==> src/rtl/npc_pc_unit.sv <==
// Fetch-stage PC unit: PC register, next-PC selection, D-stage branch compare
// and the registered delay-slot flag for the instruction entering D.
// Optional fetch address check enabled by defining NPC_ADDR_CHECK_EN; when it
// is undefined adel_f_o is tied low and IM_LO/IM_HI drive no logic.
module npc_pc_unit #(
  parameter int unsigned     PC_W       = 32,
  parameter logic [PC_W-1:0] RESET_PC   = 32'h0000_3000,
  parameter logic [PC_W-1:0] HANDLER_PC = 32'h0000_4180,
  parameter logic [PC_W-1:0] IM_LO      = 32'h0000_3000,
  parameter logic [PC_W-1:0] IM_HI      = 32'h0000_6FFC
) (
  input  logic            clk,
  input  logic            reset,
  input  logic            stall_i,
  input  logic            req_i,
  input  logic            eret_i,
  input  logic [PC_W-1:0] epc_i,
  input  logic [2:0]      br_type_i,
  input  logic            jal_i,
  input  logic            jr_i,
  input  logic [15:0]     imm_i,
  input  logic [25:0]     index_i,
  input  logic [PC_W-1:0] rs_i,
  input  logic [PC_W-1:0] rt_i,
  output logic [PC_W-1:0] pc_f_o,
  output logic [PC_W-1:0] pc4_f_o,
  output logic [PC_W-1:0] npc_o,
  output logic            br_taken_o,
  output logic            bd_d_o,
  output logic            adel_f_o
);

  typedef enum logic [2:0] {
    BR_NONE = 3'd0,
    BR_EQ   = 3'd1,
    BR_NE   = 3'd2,
    BR_LEZ  = 3'd3,
    BR_GTZ  = 3'd4,
    BR_LTZ  = 3'd5,
    BR_GEZ  = 3'd6,
    BR_RSVD = 3'd7
  } br_type_e;

  br_type_e        br_type;
  logic            rs_zero;
  logic            rs_neg;
  logic            is_branch;
  logic [PC_W-1:0] br_target;
  logic [PC_W-1:0] jal_target;

  // Jump targets need the upper four bits of the PC, so narrower PCs are unusable.
  if (PC_W < 28 || IM_LO > IM_HI) begin : g_cfg_check
    $error("npc_pc_unit: PC_W must be >= 28 and IM_LO must not exceed IM_HI");
  end

  assign br_type   = br_type_e'(br_type_i);
  assign rs_zero   = (rs_i == '0);
  assign rs_neg    = rs_i[PC_W-1];
  assign is_branch = (br_type != BR_NONE) && (br_type != BR_RSVD);
  assign pc4_f_o   = pc_f_o + PC_W'(4);
  assign br_target = pc_f_o + {{(PC_W-18){imm_i[15]}}, imm_i, 2'b00};

  // Jump target keeps PC bits above 27 and replaces the low 28 bits.
  always_comb begin
    jal_target       = pc_f_o;
    jal_target[27:0] = {index_i, 2'b00};
  end

  // Branch condition; zero-compare types use only the sign bit and a zero test of rs.
  always_comb begin
    br_taken_o = 1'b0;
    case (br_type)
      BR_EQ:   br_taken_o = (rs_i == rt_i);
      BR_NE:   br_taken_o = (rs_i != rt_i);
      BR_LEZ:  br_taken_o = rs_neg | rs_zero;
      BR_GTZ:  br_taken_o = ~rs_neg & ~rs_zero;
      BR_LTZ:  br_taken_o = rs_neg;
      BR_GEZ:  br_taken_o = ~rs_neg;
      default: br_taken_o = 1'b0;
    endcase
  end

  // Next-PC select, highest priority first.
  always_comb begin
    npc_o = pc4_f_o;
    if (req_i) begin
      npc_o = HANDLER_PC;
    end else if (eret_i) begin
      npc_o = epc_i;
    end else if (jr_i) begin
      npc_o = rs_i;
    end else if (jal_i) begin
      npc_o = jal_target;
    end else if (br_taken_o) begin
      npc_o = br_target;
    end
  end

  // PC register: exception redirect overrides a stall.
  always_ff @(posedge clk) begin
    if (reset) begin
      pc_f_o <= RESET_PC;
    end else if (req_i) begin
      pc_f_o <= HANDLER_PC;
    end else if (!stall_i) begin
      pc_f_o <= npc_o;
    end
  end

  // Delay-slot flag: set for any control transfer in D, taken or not; eret has no slot.
  always_ff @(posedge clk) begin
    if (reset || req_i) begin
      bd_d_o <= 1'b0;
    end else if (!stall_i) begin
      bd_d_o <= ~eret_i & (is_branch | jal_i | jr_i);
    end
  end

`ifdef NPC_ADDR_CHECK_EN
  // Fetch address error from the current PC; the PC keeps advancing regardless.
  assign adel_f_o = (pc_f_o[1:0] != 2'b00) || (pc_f_o < IM_LO) || (pc_f_o > IM_HI);
`else
  assign adel_f_o = 1'b0;
`endif

endmodule
==> config.mk <==
export PLATFORM = ihp-sg13g2
export DESIGN_NAME = npc_pc_unit
export DESIGN_NICKNAME = d
export VERILOG_FILES = /design/src/rtl/npc_pc_unit.sv
export SDC_FILE = /design/constraint.sdc
export NUM_CORES = 1
export LEC_CHECK = 0
export ABC_AREA = 1
export BUFFER_PORTS_ARGS = -buffer_cell sg13g2_buf_4
export CORE_MARGIN = 22
export CORE_UTILIZATION = 52
export CTS_BUF_LIST = sg13g2_buf_4
export CTS_CLUSTER_SIZE = 8
export DETAILED_ROUTE_END_ITERATION = 12
export GPL_ROUTABILITY_DRIVEN = 0
export HOLD_SLACK_MARGIN = 0.06
export PLACE_DENSITY = 0.95
export SYNTH_ARGS = -nofsm -noshare
export SYNTH_HDL_FRONTEND = slang
export SYNTH_SLANG_ARGS = --single-unit
==> constraint.sdc <==
create_clock -name clk -period 4.2 [get_ports clk]
set_clock_uncertainty 0.2 [all_clocks]
set_input_delay 0.42 -clock clk [delete_from_list [all_inputs] [get_ports clk]]
set_output_delay 0.42 -clock clk [all_outputs]
set_load 0.02 [all_outputs]
Word level (Yosys, flattened, before mapping). Cells that the tools add are included.

Logic and storage cells: 36. Register bits after elaboration: 33. Bits of input ports: 148.

Equality and inequality tests: 10. Bitwise logic cells: 8. Mux-type cells: 8. Add/subtract/negate cells: 2. Reduce and logical (&&, ||, !) cells: 5.

Operators with widths (number): 32-bit two-way mux (5); 32-bit by 3-bit adder with 32-bit output, second input constant (1); 32-bit adder (1); 32-bit equality test (1); 32-bit zero test (1); 32-bit != test (1); 15-bit two-way mux (2); 3-bit equality test, second input constant (3); 3-bit by 2-bit equality test with 1-bit output, second input constant (2); 1-bit one-hot mux with 6 select lines (1); 3-bit by 1-bit equality test with 1-bit output, second input constant (1); 3-bit != test, second input constant (1); 1-bit inverter (3); 1-bit bitwise OR (3); 3-bit nonzero test (1); 1-bit AND (2); 2-bit by 1-bit != test with 1-bit output, second input constant (1); 2-bit OR reduction (1); 1-bit logical AND (1); 1-bit logical OR (1).

Longest topological paths before layout. Gate-level depths: netlist of the first run.

Depth after elaboration: 11. Depth in mapped cells: 33.

Worst setup path after synthesis of the first run. Ideal clock, no wire load.

Path type: register to output. Start point: register pc_f_o[2]. End point: output npc_o[30]. Arrival time: 2739 ps. Data required time: 3580 ps. Stages on the path, launching flop included: 34. Path slack: 841 ps. Buffers on the path: 2. Cells stage by stage: dfrbpq_1 > buf_8 > nand2_2 > nor2b_2 > nand2_2 > nor2_2 > nand2_2 > nor2_2 > nand2_2 > nor2_2 > nand2_2 > nor2_2 > nand2_2 > nor2_2 > nand2_2 > nor2_2 > nand3_1 > nor2_2 > nand2_2 > nor2_2 > nand3_1 > nor3_2 > nand3_1 > buf_4 > nor2_2 > nand2_2 > nand2_1 > nand2_2 > a21oi_2 > nand2_2 > nand2_2 > nand2_1 > nand2_2 > inv_1.

Cells in the longest elaborated chain, start to end: 6.

Ends and longest elaborated chain: start, declared (line 25) `output logic [PC_W-1:0] pc_f_o,`; start signal, assigned (line 106) `pc_f_o <= npc_o;`; 32-bit by 3-bit adder with 32-bit output (line 60) `assign pc4_f_o = pc_f_o + PC_W'(4);`; net pc4_f_o[30] (line 26) `output logic [PC_W-1:0] pc4_f_o,`; 32-bit two-way mux (line 94) `end else if (br_taken_o) begin`; 32-bit two-way mux (line 92) `end else if (jal_i) begin`; 32-bit two-way mux (line 90) `end else if (jr_i) begin`; 32-bit two-way mux (line 88) `end else if (eret_i) begin`; 32-bit two-way mux (line 86) `if (req_i) begin`; end, declared (line 27) `output logic [PC_W-1:0] npc_o,`.

The timed path passes the listed nets, and every way through them passes these cells.

Worst setup path in the final report of the first run.
Start point: register pc_f_o[3]. End point: output npc_o[30].

Cells in the longest elaborated chain, start to end: 6.

Ends and longest elaborated chain (line): 32-bit by 3-bit adder with 32-bit output or 32-bit adder (tied branches) (60, 61); 32-bit two-way mux * (94); 32-bit two-way mux * (92); 32-bit two-way mux * (90); 32-bit two-way mux * (88); 32-bit two-way mux * (86).

Mark *: on every way between the ends. The rest lies on a longest branch, timed or not.

==> results.md, run 1 <==
- Run status: finished, final reports clean
- Clock latency on the worst-skew pair: 230 ps
- Cell variety after synth: 36
- Non-Filler Instances: between 1000 and 1500
- Pin count of the biggest net entering global routing: 9
- TAP cells: 0
- Max-slew violations: 0
- Sum Neg Setup Slack: 0 ps
- Synth warnings: 1
- Synth Instances: 811
- WS Path Type: reg2out
- Pre-CTS WS: 336 ps
- Global-route wire length before repair: around 46000 um
- Commonest non-fill, non-tap cell in the layout: buf_4
- Clk slew on worst S/H paths: 50 ps
- IO Pins: ~250
- Crit path time final: between 3000 and 4000 ps
- TritonCTS clock tree: done
- Main synth FF type: dfrbpq_1
- Final setup vio count: 0
- Number of global-route vias before repair: around 6300
- CP max FO: 6
- F_max: 252 MHz
- Biggest cell delay along the critical path: 220 ps
- Worst VDD drop: ~1.2 mV
- Residual DRC: 0
- Max-fanout violation count: 0
- PnR worst setup slack: 240 ps
- Worst-margin pin slew: 508 ps
- Pre-antenna DRT Iters: 5
- Mean Syn Cell Area: approximately 11 um2
- Crit share post-route: 0.943
- GRT Residual Overflow: 0
- Routed Antenna Nets: 0
- CP Capture Type: output port
- DRT Wirelength: between 30000 and 40000 um
- Die area: ~31000 um2
- Core Region: 16800 um2
- Drt first-iter violations: 563
- Via count: 6591
- DR WL/cell: 28.2 um
- Tot GR Track Use: 0.134
- Seq cells post-synth: 33
- # rows: 34
- Number of maximum-capacitance violations: 0
- Relative slew margins: 0.798
- DP Cell Count: ~1100
- Starting density of the core: 0.534
- Hpwl dp: roughly 27000 um
- Clk buf depth: 2
- Leakage power: roughly 350 nW
- N_diodes: 0
- Worst path arrival time: ~3300 ps
- Fin nets: 1250
- CTS buffer count: 9
- Cell Area, Synth: 8990 um2
- Share of post-route cells with drive strength above 1: 0.267
- CP Launch Type: register
- Fill cells: 842
- Most frequent cells in the layout: buf_4, inv_1, nand2_1, o21ai_1, a21oi_1
- Worst min path class: in2reg
- Number of port buffers: 245
- Power per cell area: 84.5 nW/um2
- CP required: 3580 ps
- Register area share after synthesis: 0.180
- Final Hold Fails: 0
- Sink Count: 33
- Crit-path slowest cell: dfrbpq_2
- Die X: 175 um
- Htree depth: 3
- Vias per std cell: 5.95
- Area growth, synth to finish: 41.1%
- CTS Hold Bufs: 0
- Initial antenna violation count: 0
- Vert. Die Dim: between 150 and 200 um
- Clk root buf: buf_4
- Cell mode on critical path: nand2_2
-- worst paths after layout --
path	end	slack, ps	depth (start not counted)	start
max	npc_o[30]	240	32	pc_f_o[3]
min	pc_f_o[14]	140	2	reset
max reg2reg	pc_f_o[31]	870	31	pc_f_o[3]
min reg2reg	bd_d_o	160	2	bd_d_o
-- repair_timing --
action                     in CTS  in global routing
setup buffers                   0                 11
setup endpoints to repair       0                  6
resized for setup               0                  3
-- layer usage --
| metal | track usage | up-vias | routed length, um |
|---|---|---|---|
| Metal5 | 0 | - | 36 |
| Metal4 | 0.00694 | 2 | 2320 |
| Metal3 | 0.205 | 348 | 13500 |
| Metal2 | 0.343 | 2972 | 15400 |
| Metal1 | - | 3269 | - |
-- area by class of cell --
type / count / area (um2) / area share
clock buffers: 9 / 131 / 0.0103
clock inverters: 7 / 38.1 / 0.00300
inverters: 97 / 535 / 0.0422
multi-input cells: 624 / 6120 / 0.483
flip-flops and latches: 33 / 1620 / 0.128
tie cells: 34 / 247 / 0.0195
repair buffers: 303 / 3980 / 0.314
-- cells in the mapped netlist, types with 9 or more instances --
| cell type | instances | area (um2) |
|---|---|---|
| a21oi_1 | 75 | 680 |
| buf_8 | 14 | 330 |
| xor2_1 | 44 | 639 |
| nor2_1 | 48 | 348 |
| nand3_1 | 52 | 472 |
| a22oi_1 | 10 | 108 |
| buf_1 | 29 | 210 |
| o21ai_1 | 97 | 880 |
| nor2_2 | 9 | 98.0 |
| dfrbpq_1 | 33 | 1620 |
| nor2b_1 | 14 | 127 |
| inv_1 | 95 | 517 |
| nand2_1 | 98 | 711 |
| nor4_1 | 11 | 120 |
| nand2_2 | 19 | 207 |
| xnor2_1 | 35 | 508 |
| nor3_1 | 17 | 154 |
| a221oi_1 | 23 | 334 |
| nand2b_1 | 49 | 445 |
-- per-stage QoR --
step	total power [W]	hold slack [ps]	area [um2]	util
after floorplan	0.000691	165	9220	-
after global placement	0.000874	127	12400	0.737
after detailed placement	0.000883	132	12400	0.737
after CTS	0.00106	131	12600	0.747
after global routing	0.00112	119	12700	0.753
final	0.00107	138	12700	0.753
-- kinds of logic (layout without fill, tap and decap cells) --
kind of cell | Yosys count | count (layout) | synth area share
AO/OA/AOI/OAI | 212 | 212 | 0.234
XOR/XNOR | 79 | 79 | 0.128
buffers and inverters | 152 | 416 | 0.137
flip-flops | 33 | 33 | 0.180
other | 2 | 34 | 0.00161
AND/OR/NAND/NOR | 333 | 333 | 0.320
-- sequential cells by signal, indices dropped and copies added, names as in the netlist --
name and flops:
bd_d_o 1, pc_f_o 32
-- critical path, delay by kind of cell (launching register included) --
family	cells	cell delay, ps
compound gates	1	60
buf+inv	3	290
flops	1	220
simple gates	28	2530
-- power by group --
part,total [W],switching (W),internal [W]
Combinational,0.000430,0.000229,0.000201
Sequential,0.000455,0.0000160,0.000439
Clock,0.000186,0.000102,0.0000839
Power figures use the tool's default switching activity.
==> run 2: changes to the inputs <==
CAP_MARGIN = 10   (was not set)
clock period = 3.8 ns   (was 4.2 ns; I/O delays follow)
==> run 2 against run 1 <==
Routed wire length increased by 1.4%; sequential power is 11% higher; utilization rose by 1.0 points; count of clock-buffer cells in the layout unchanged; register-to-register slack worse by 280 ps; global-route usage about the same; critical endpoint unchanged.
==> results.md, run 2 (same netlist as run 1, synthesis figures left out) <==
- Die X: 175 um
- Pin count of the biggest net entering global routing: 9
- Leakage power: 353 nW
- Core Region: 16800 um2
- Regs by FF count: pc_f_o x32, bd_d_o x1
- DP Cell Count: 1082
- DP Area: 12400 um2
- Clk buf depth: 2
- Most flops, register: pc_f_o
- N_diodes: 0
- Worst-margin pin slew: 431 ps
- Area growth, synth to finish: 43.0%
- Setup slack, reg-to-reg: 590 ps
- Vias per std cell: ~5.9
- Worst min path class: in2reg
- Sequential power share: 0.424
- Number of port buffers: 245
- Die area: 30800 um2
- TAP cells: 0
- Biggest cell delay along the critical path: 220 ps
- Starting density of the core: 0.534
- GRT Residual Overflow: 0
- Sum Neg Setup Slack: 0 ps
- Initial antenna violation count: 0
- Grt Metal3 use: 0.206
- CP Launch Type: register
- Worst VDD drop: a little over 2 mV
- Cell internal pwr: 0.000803 W
- Worst path arrival time: around 3200 ps
- RSZ-0062 raised after global routing: true
- Max-fanout violation count: 0
- Max-slew violations: 0
- PnR worst setup slack: roughly 44 ps
- IO Pins: 247
- Final Hold Fails: 0
- Routed Antenna Nets: 0
- Via count: roughly 6600
- WS Path Type: reg2out
- Comb pwr share: 0.405
- FF-to-FF End: pc_f_o[30]
- TritonCTS clock tree: done
- Psw: 0.000382 W
- DRT Wirelength: 31700 um
- Htree depth: 3
- CP Capture Point: npc_o[30]
- Relative slew margins: 0.828
- Number of maximum-capacitance violations: 0
- GR Layer Usage Metal4: 0.00872
- Clk pwr share: 0.171
- Run status: finished, final reports clean
- Reg2reg start: pc_f_o[3]
- F_max: 266 MHz
- Sink Count: 33
- Final setup vio count: 0
- Fin nets: 1270
- Max FFs per register: 32
- DR WL/cell: 28.1 um
- Crit path time final: approximately 3800 ps
- Non-Filler Instances: 1127
- Power per cell area: 92.3 nW/um2
- Design area: between 10000 and 15000 um2
- Clock latency on the worst-skew pair: around 230 ps
- Vert. Die Dim: 175 um
- Pre-antenna DRT Iters: 5
- R2R depth: 31
- Clk root buf: buf_4
- Cell mode on critical path: nand2_2
- Metal2 Track Usage GR: 0.339
- Tot GR Track Use: 0.135
- Number of global-route vias before repair: 6224
- CTS Hold Bufs: 0
- Hpwl dp: 27000 um
- # rows: 34
- Share of post-route cells with drive strength above 1: 0.267
- GRT Max-Usage Layer: Metal2
- Crit share post-route: 0.988
- Global-route wire length before repair: ~46000 um
- Residual DRC: 0
- Pre-CTS WS: 116 ps
- CTS buffer count: 9
- Most frequent cells in the layout: buf_4, inv_1, o21ai_1, nand2_1, buf_1
- Crit. Startpoint: pc_f_o[3]
- Drt first-iter violations: about 450
- Clk slew on worst S/H paths: 50 ps
- Crit-path slowest cell: dfrbpq_2
- CP Capture Type: output port
- CP max FO: 5
- CP required: 3220 ps
- Commonest non-fill, non-tap cell in the layout: buf_4
- Switching share of total power: 0.323
run 2: final cells by class:
cell class | instances | area, um2
flip-flops and latches | 33 | 1620
repair buffers | 323 | 4140
inverters | 97 | 539
fillers | 791 | 3990
clock inverters | 7 | 38.1
multi-input cells | 624 | 6130
clock buffers | 9 | 131
tie cells | 34 | 247
run 2: worst min path at each step:
stage / from / end / slack [ps] / cells past startpoint
2_1_floorplan: bd_d_o / bd_d_o / 170 / 2
3_3_place_gp: bd_d_o / bd_d_o / 130 / 2
3_5_place_dp: bd_d_o / bd_d_o / 140 / 2
4_1_cts: reset / pc_f_o[14] / 90 / 2
5_1_grt: reset / pc_f_o[14] / 80 / 2
6_report: reset / pc_f_o[14] / 100 / 2
run 2: what timing repair did:
action / 4_1_cts / 5_1_grt
gates cloned: 0 / 0
pin swaps: 0 / 16
setup endpoints to repair: 4 / 11
setup buffers: 6 / 23
resized for setup: 1 / 9
run 2: power by group through the flow:
stage | Sequential [W] | Clock (W) | Combinational [W]
finish | 0.000503 | 0.000203 | 0.000480
global placement | 0.000508 | 0 | 0.000459
global route | 0.000504 | 0.000221 | 0.000518
floorplan | 0.000509 | 0 | 0.000255
detailed placement | 0.000509 | 0 | 0.000468
CTS | 0.000503 | 0.000203 | 0.000471
run 2: routing by layer:
metal   wire [um]  vias up  share of wire
Metal5         78        -         0.0025
Metal3      13700      336           0.43
Metal2      15700     2969           0.50
Metal1          -     3302              -
Metal4       2220        9          0.070
run 2: stage by stage:
stage	total power [W]	util	hold WS, ps
after CTS	0.00118	0.751	91.4
after floorplan	0.000764	-	165
after global routing	0.00124	0.763	82.6
final	0.00119	0.763	102
after global placement	0.000967	0.738	127
after detailed placement	0.000977	0.738	136
run 2: worst max-delay path, delay by kind of cell (launching register included):
kind / cells / cell delay [ps]
buf+inv: 3 / 220
flops: 1 / 220
simple gates: 28 / 2470
compound gates: 1 / 60
==> run 3: changes to the inputs <==
==> constraint.sdc (replaced) <==
create_clock -name clk -period 3.8 [get_ports clk]
set_clock_uncertainty 0.2 [all_clocks]
set_input_delay 0.76 -clock clk [delete_from_list [all_inputs] [get_ports clk]]
set_output_delay 0.76 -clock clk [all_outputs]
set_load 0.02 [all_outputs]
==> run 3 against run 2 <==
Clock power is 5% higher; highest routed layer unchanged; count of clock-buffer cells in the layout stayed put; final cell count is 14% higher; the run now ends with negative setup slack unresolved; largest power group is now combinational logic; largest cell class unchanged; total power is 12% higher; non-clock buffer count is 163 higher.
==> results.md, run 3 (same netlist as run 1, synthesis figures left out) <==
- Sum Neg Setup Slack: -5720 ps
- Share of post-route cells with drive strength above 1: 0.298
- Clk slew on worst S/H paths: 50 ps
- Regs by FF count: pc_f_o x32, bd_d_o x1
- Crit share post-route: 1.12
- Pin count of the biggest net entering global routing: 9
- Most flops, register: pc_f_o
- Run status: complete, but fails checks
- Relative slew margins: 0.793
- CP Launch Type: input pin
- Htree depth: 3
- Cell mode on critical path: nand2_2
- # rows: 34
- Clk root buf: buf_4
- Residual DRC: 0
- Worst VDD drop: 3.32 mV
- Max-slew violations: 0
- N_diodes: 0
- Max-fanout violation count: 0
- Starting density of the core: 0.534
- Crit-path slowest cell: o21ai_1
- Tot Pwr: 0.00133 W
- Pre-antenna DRT Iters: 5
- TritonCTS clock tree: done
- Failing checks: negative setup slack
- Worst-margin pin slew: 520 ps
- Die area: 30800 um2
- Power per cell area: slightly above 90 nW/um2
- WL Metal4: approximately 9400 um
- CTS Hold Bufs: 0
- DP Area: 12800 um2
- Die X: 175 um
- Hold WS: 165 ps
- Clock latency on the worst-skew pair: 240 ps
- Clk buf depth: 2
- Pre-CTS WS: -207 ps
- CP max FO: 3
- RSZ-0062 raised after global routing: true
- Routed Antenna Nets: 0
- CTS buffer count: 9
- Commonest non-fill, non-tap cell in the layout: buf_4
- DR WL/cell: approximately 34 um
- Buf+Inv Stages, Crit Path: 5
- Final Hold Fails: 0
- PnR worst setup slack: -471 ps
- Metal2 WL: 17800 um
- Number of port buffers: about 250
- F_max: 234 MHz
- Core Region: 16800 um2
- Vias per std cell: 6.82
- Tot GR Track Use: 0.171
- Max FFs per register: 32
- Vert. Die Dim: 175 um
- Leakage power: around 300 nW
- Sink Count: 33
- Most frequent cells in the layout: buf_4, buf_1, o21ai_1, inv_1, a21oi_1
- DRT Wirelength: 43900 um
- Worst path arrival time: 3310 ps
- Design area: between 10000 and 15000 um2
- Via count: 8802
- Number of global-route vias before repair: 7680
- IO Pins: approximately 250
- TAP cells: 0
- Initial antenna violation count: 0
- CP required: 2840 ps
- Final setup vio count: 19
- Hpwl dp: roughly 28000 um
- DR WL Metal3: ~16000 um
- GRT Residual Overflow: 0
- Fill cells: 562
- Number of maximum-capacitance violations: 0
- Worst path top cell family by delay: simple AND/OR/NAND/NOR gates
- Biggest cell delay along the critical path: approximately 140 ps
- Global-route wire length before repair: 58300 um
- Crit path time final: 4270 ps
- Worst min path class: reg2reg
- Fin nets: 1433
- Highest metal used: Metal5
- WS Path Type: in2out
- Drt first-iter violations: around 1300
- Area growth, synth to finish: 61.8%
- CP Capture Type: output port
run 3: cell count changes in the layout (fill, tap and decap cells not counted), moves of 5 or more:
cell,change
a21oi_1,-8
a21oi_2,+8
buf_1,+140
buf_2,+15
buf_4,-10
buf_8,+17
inv_1,-7
inv_2,+5
nand2_1,-37
nand2_2,+37
nor2_1,-5
nor2_2,+5
run 3: layout make-up:
class | instances | area [um2] | area share
multi-input combinational | 624 | 6350 | 0.437
timing repair buffer | 486 | 5600 | 0.385
sequential | 33 | 1620 | 0.111
inverter | 97 | 559 | 0.0384
tie | 34 | 247 | 0.0170
clock buffer | 9 | 131 | 0.00898
clock inverter | 7 | 38.1 | 0.00262
run 3: metal layers:
layer | vias to the layer above | GRT usage
Metal5 | - | 0
Metal4 | 98 | 0.0511
Metal3 | 1191 | 0.234
Metal2 | 3890 | 0.431
Metal1 | 3623 | -
run 3: worst register-to-register path, delay by kind of cell (launching register included):
family | cells | stage delay, ps
AND/OR/NAND/NOR | 23 | 1870
flip-flops | 1 | 200
buffers and inverters | 9 | 820
XOR/XNOR | 1 | 160
AO/OA/AOI/OAI | 3 | 300
run 3: timing repair:
item,CTS,global route
setup endpoints to repair,18,40
cloned,0,0
resized for setup,44,61
pin swaps,32,54
setup buffers,174,73
run 3: power breakdown:
group / switching [W] / total (W) / internal [W]
sequential: 0.0000181 / 0.000503 / 0.000485
combinational: 0.000333 / 0.000608 / 0.000275
clock: 0.000121 / 0.000214 / 0.0000929
run 3: worst paths after layout:
path | endpoint | startpoint | cells past startpoint | slack [ps]
worst min-delay path | bd_d_o | bd_d_o | 2 | 160
worst max register to register | pc_f_o[29] | pc_f_o[2] | 36 | 130
worst min register to register | bd_d_o | bd_d_o | 2 | 160
worst max-delay path | npc_o[28] | imm_i[0] | 34 | -470
run 3: stage by stage:
step,instances,utilization
floorplan,843,-
global placement,1120,0.758
detailed placement,1120,0.758
CTS,1307,0.856
global route,1290,0.863
finish,1290,0.863
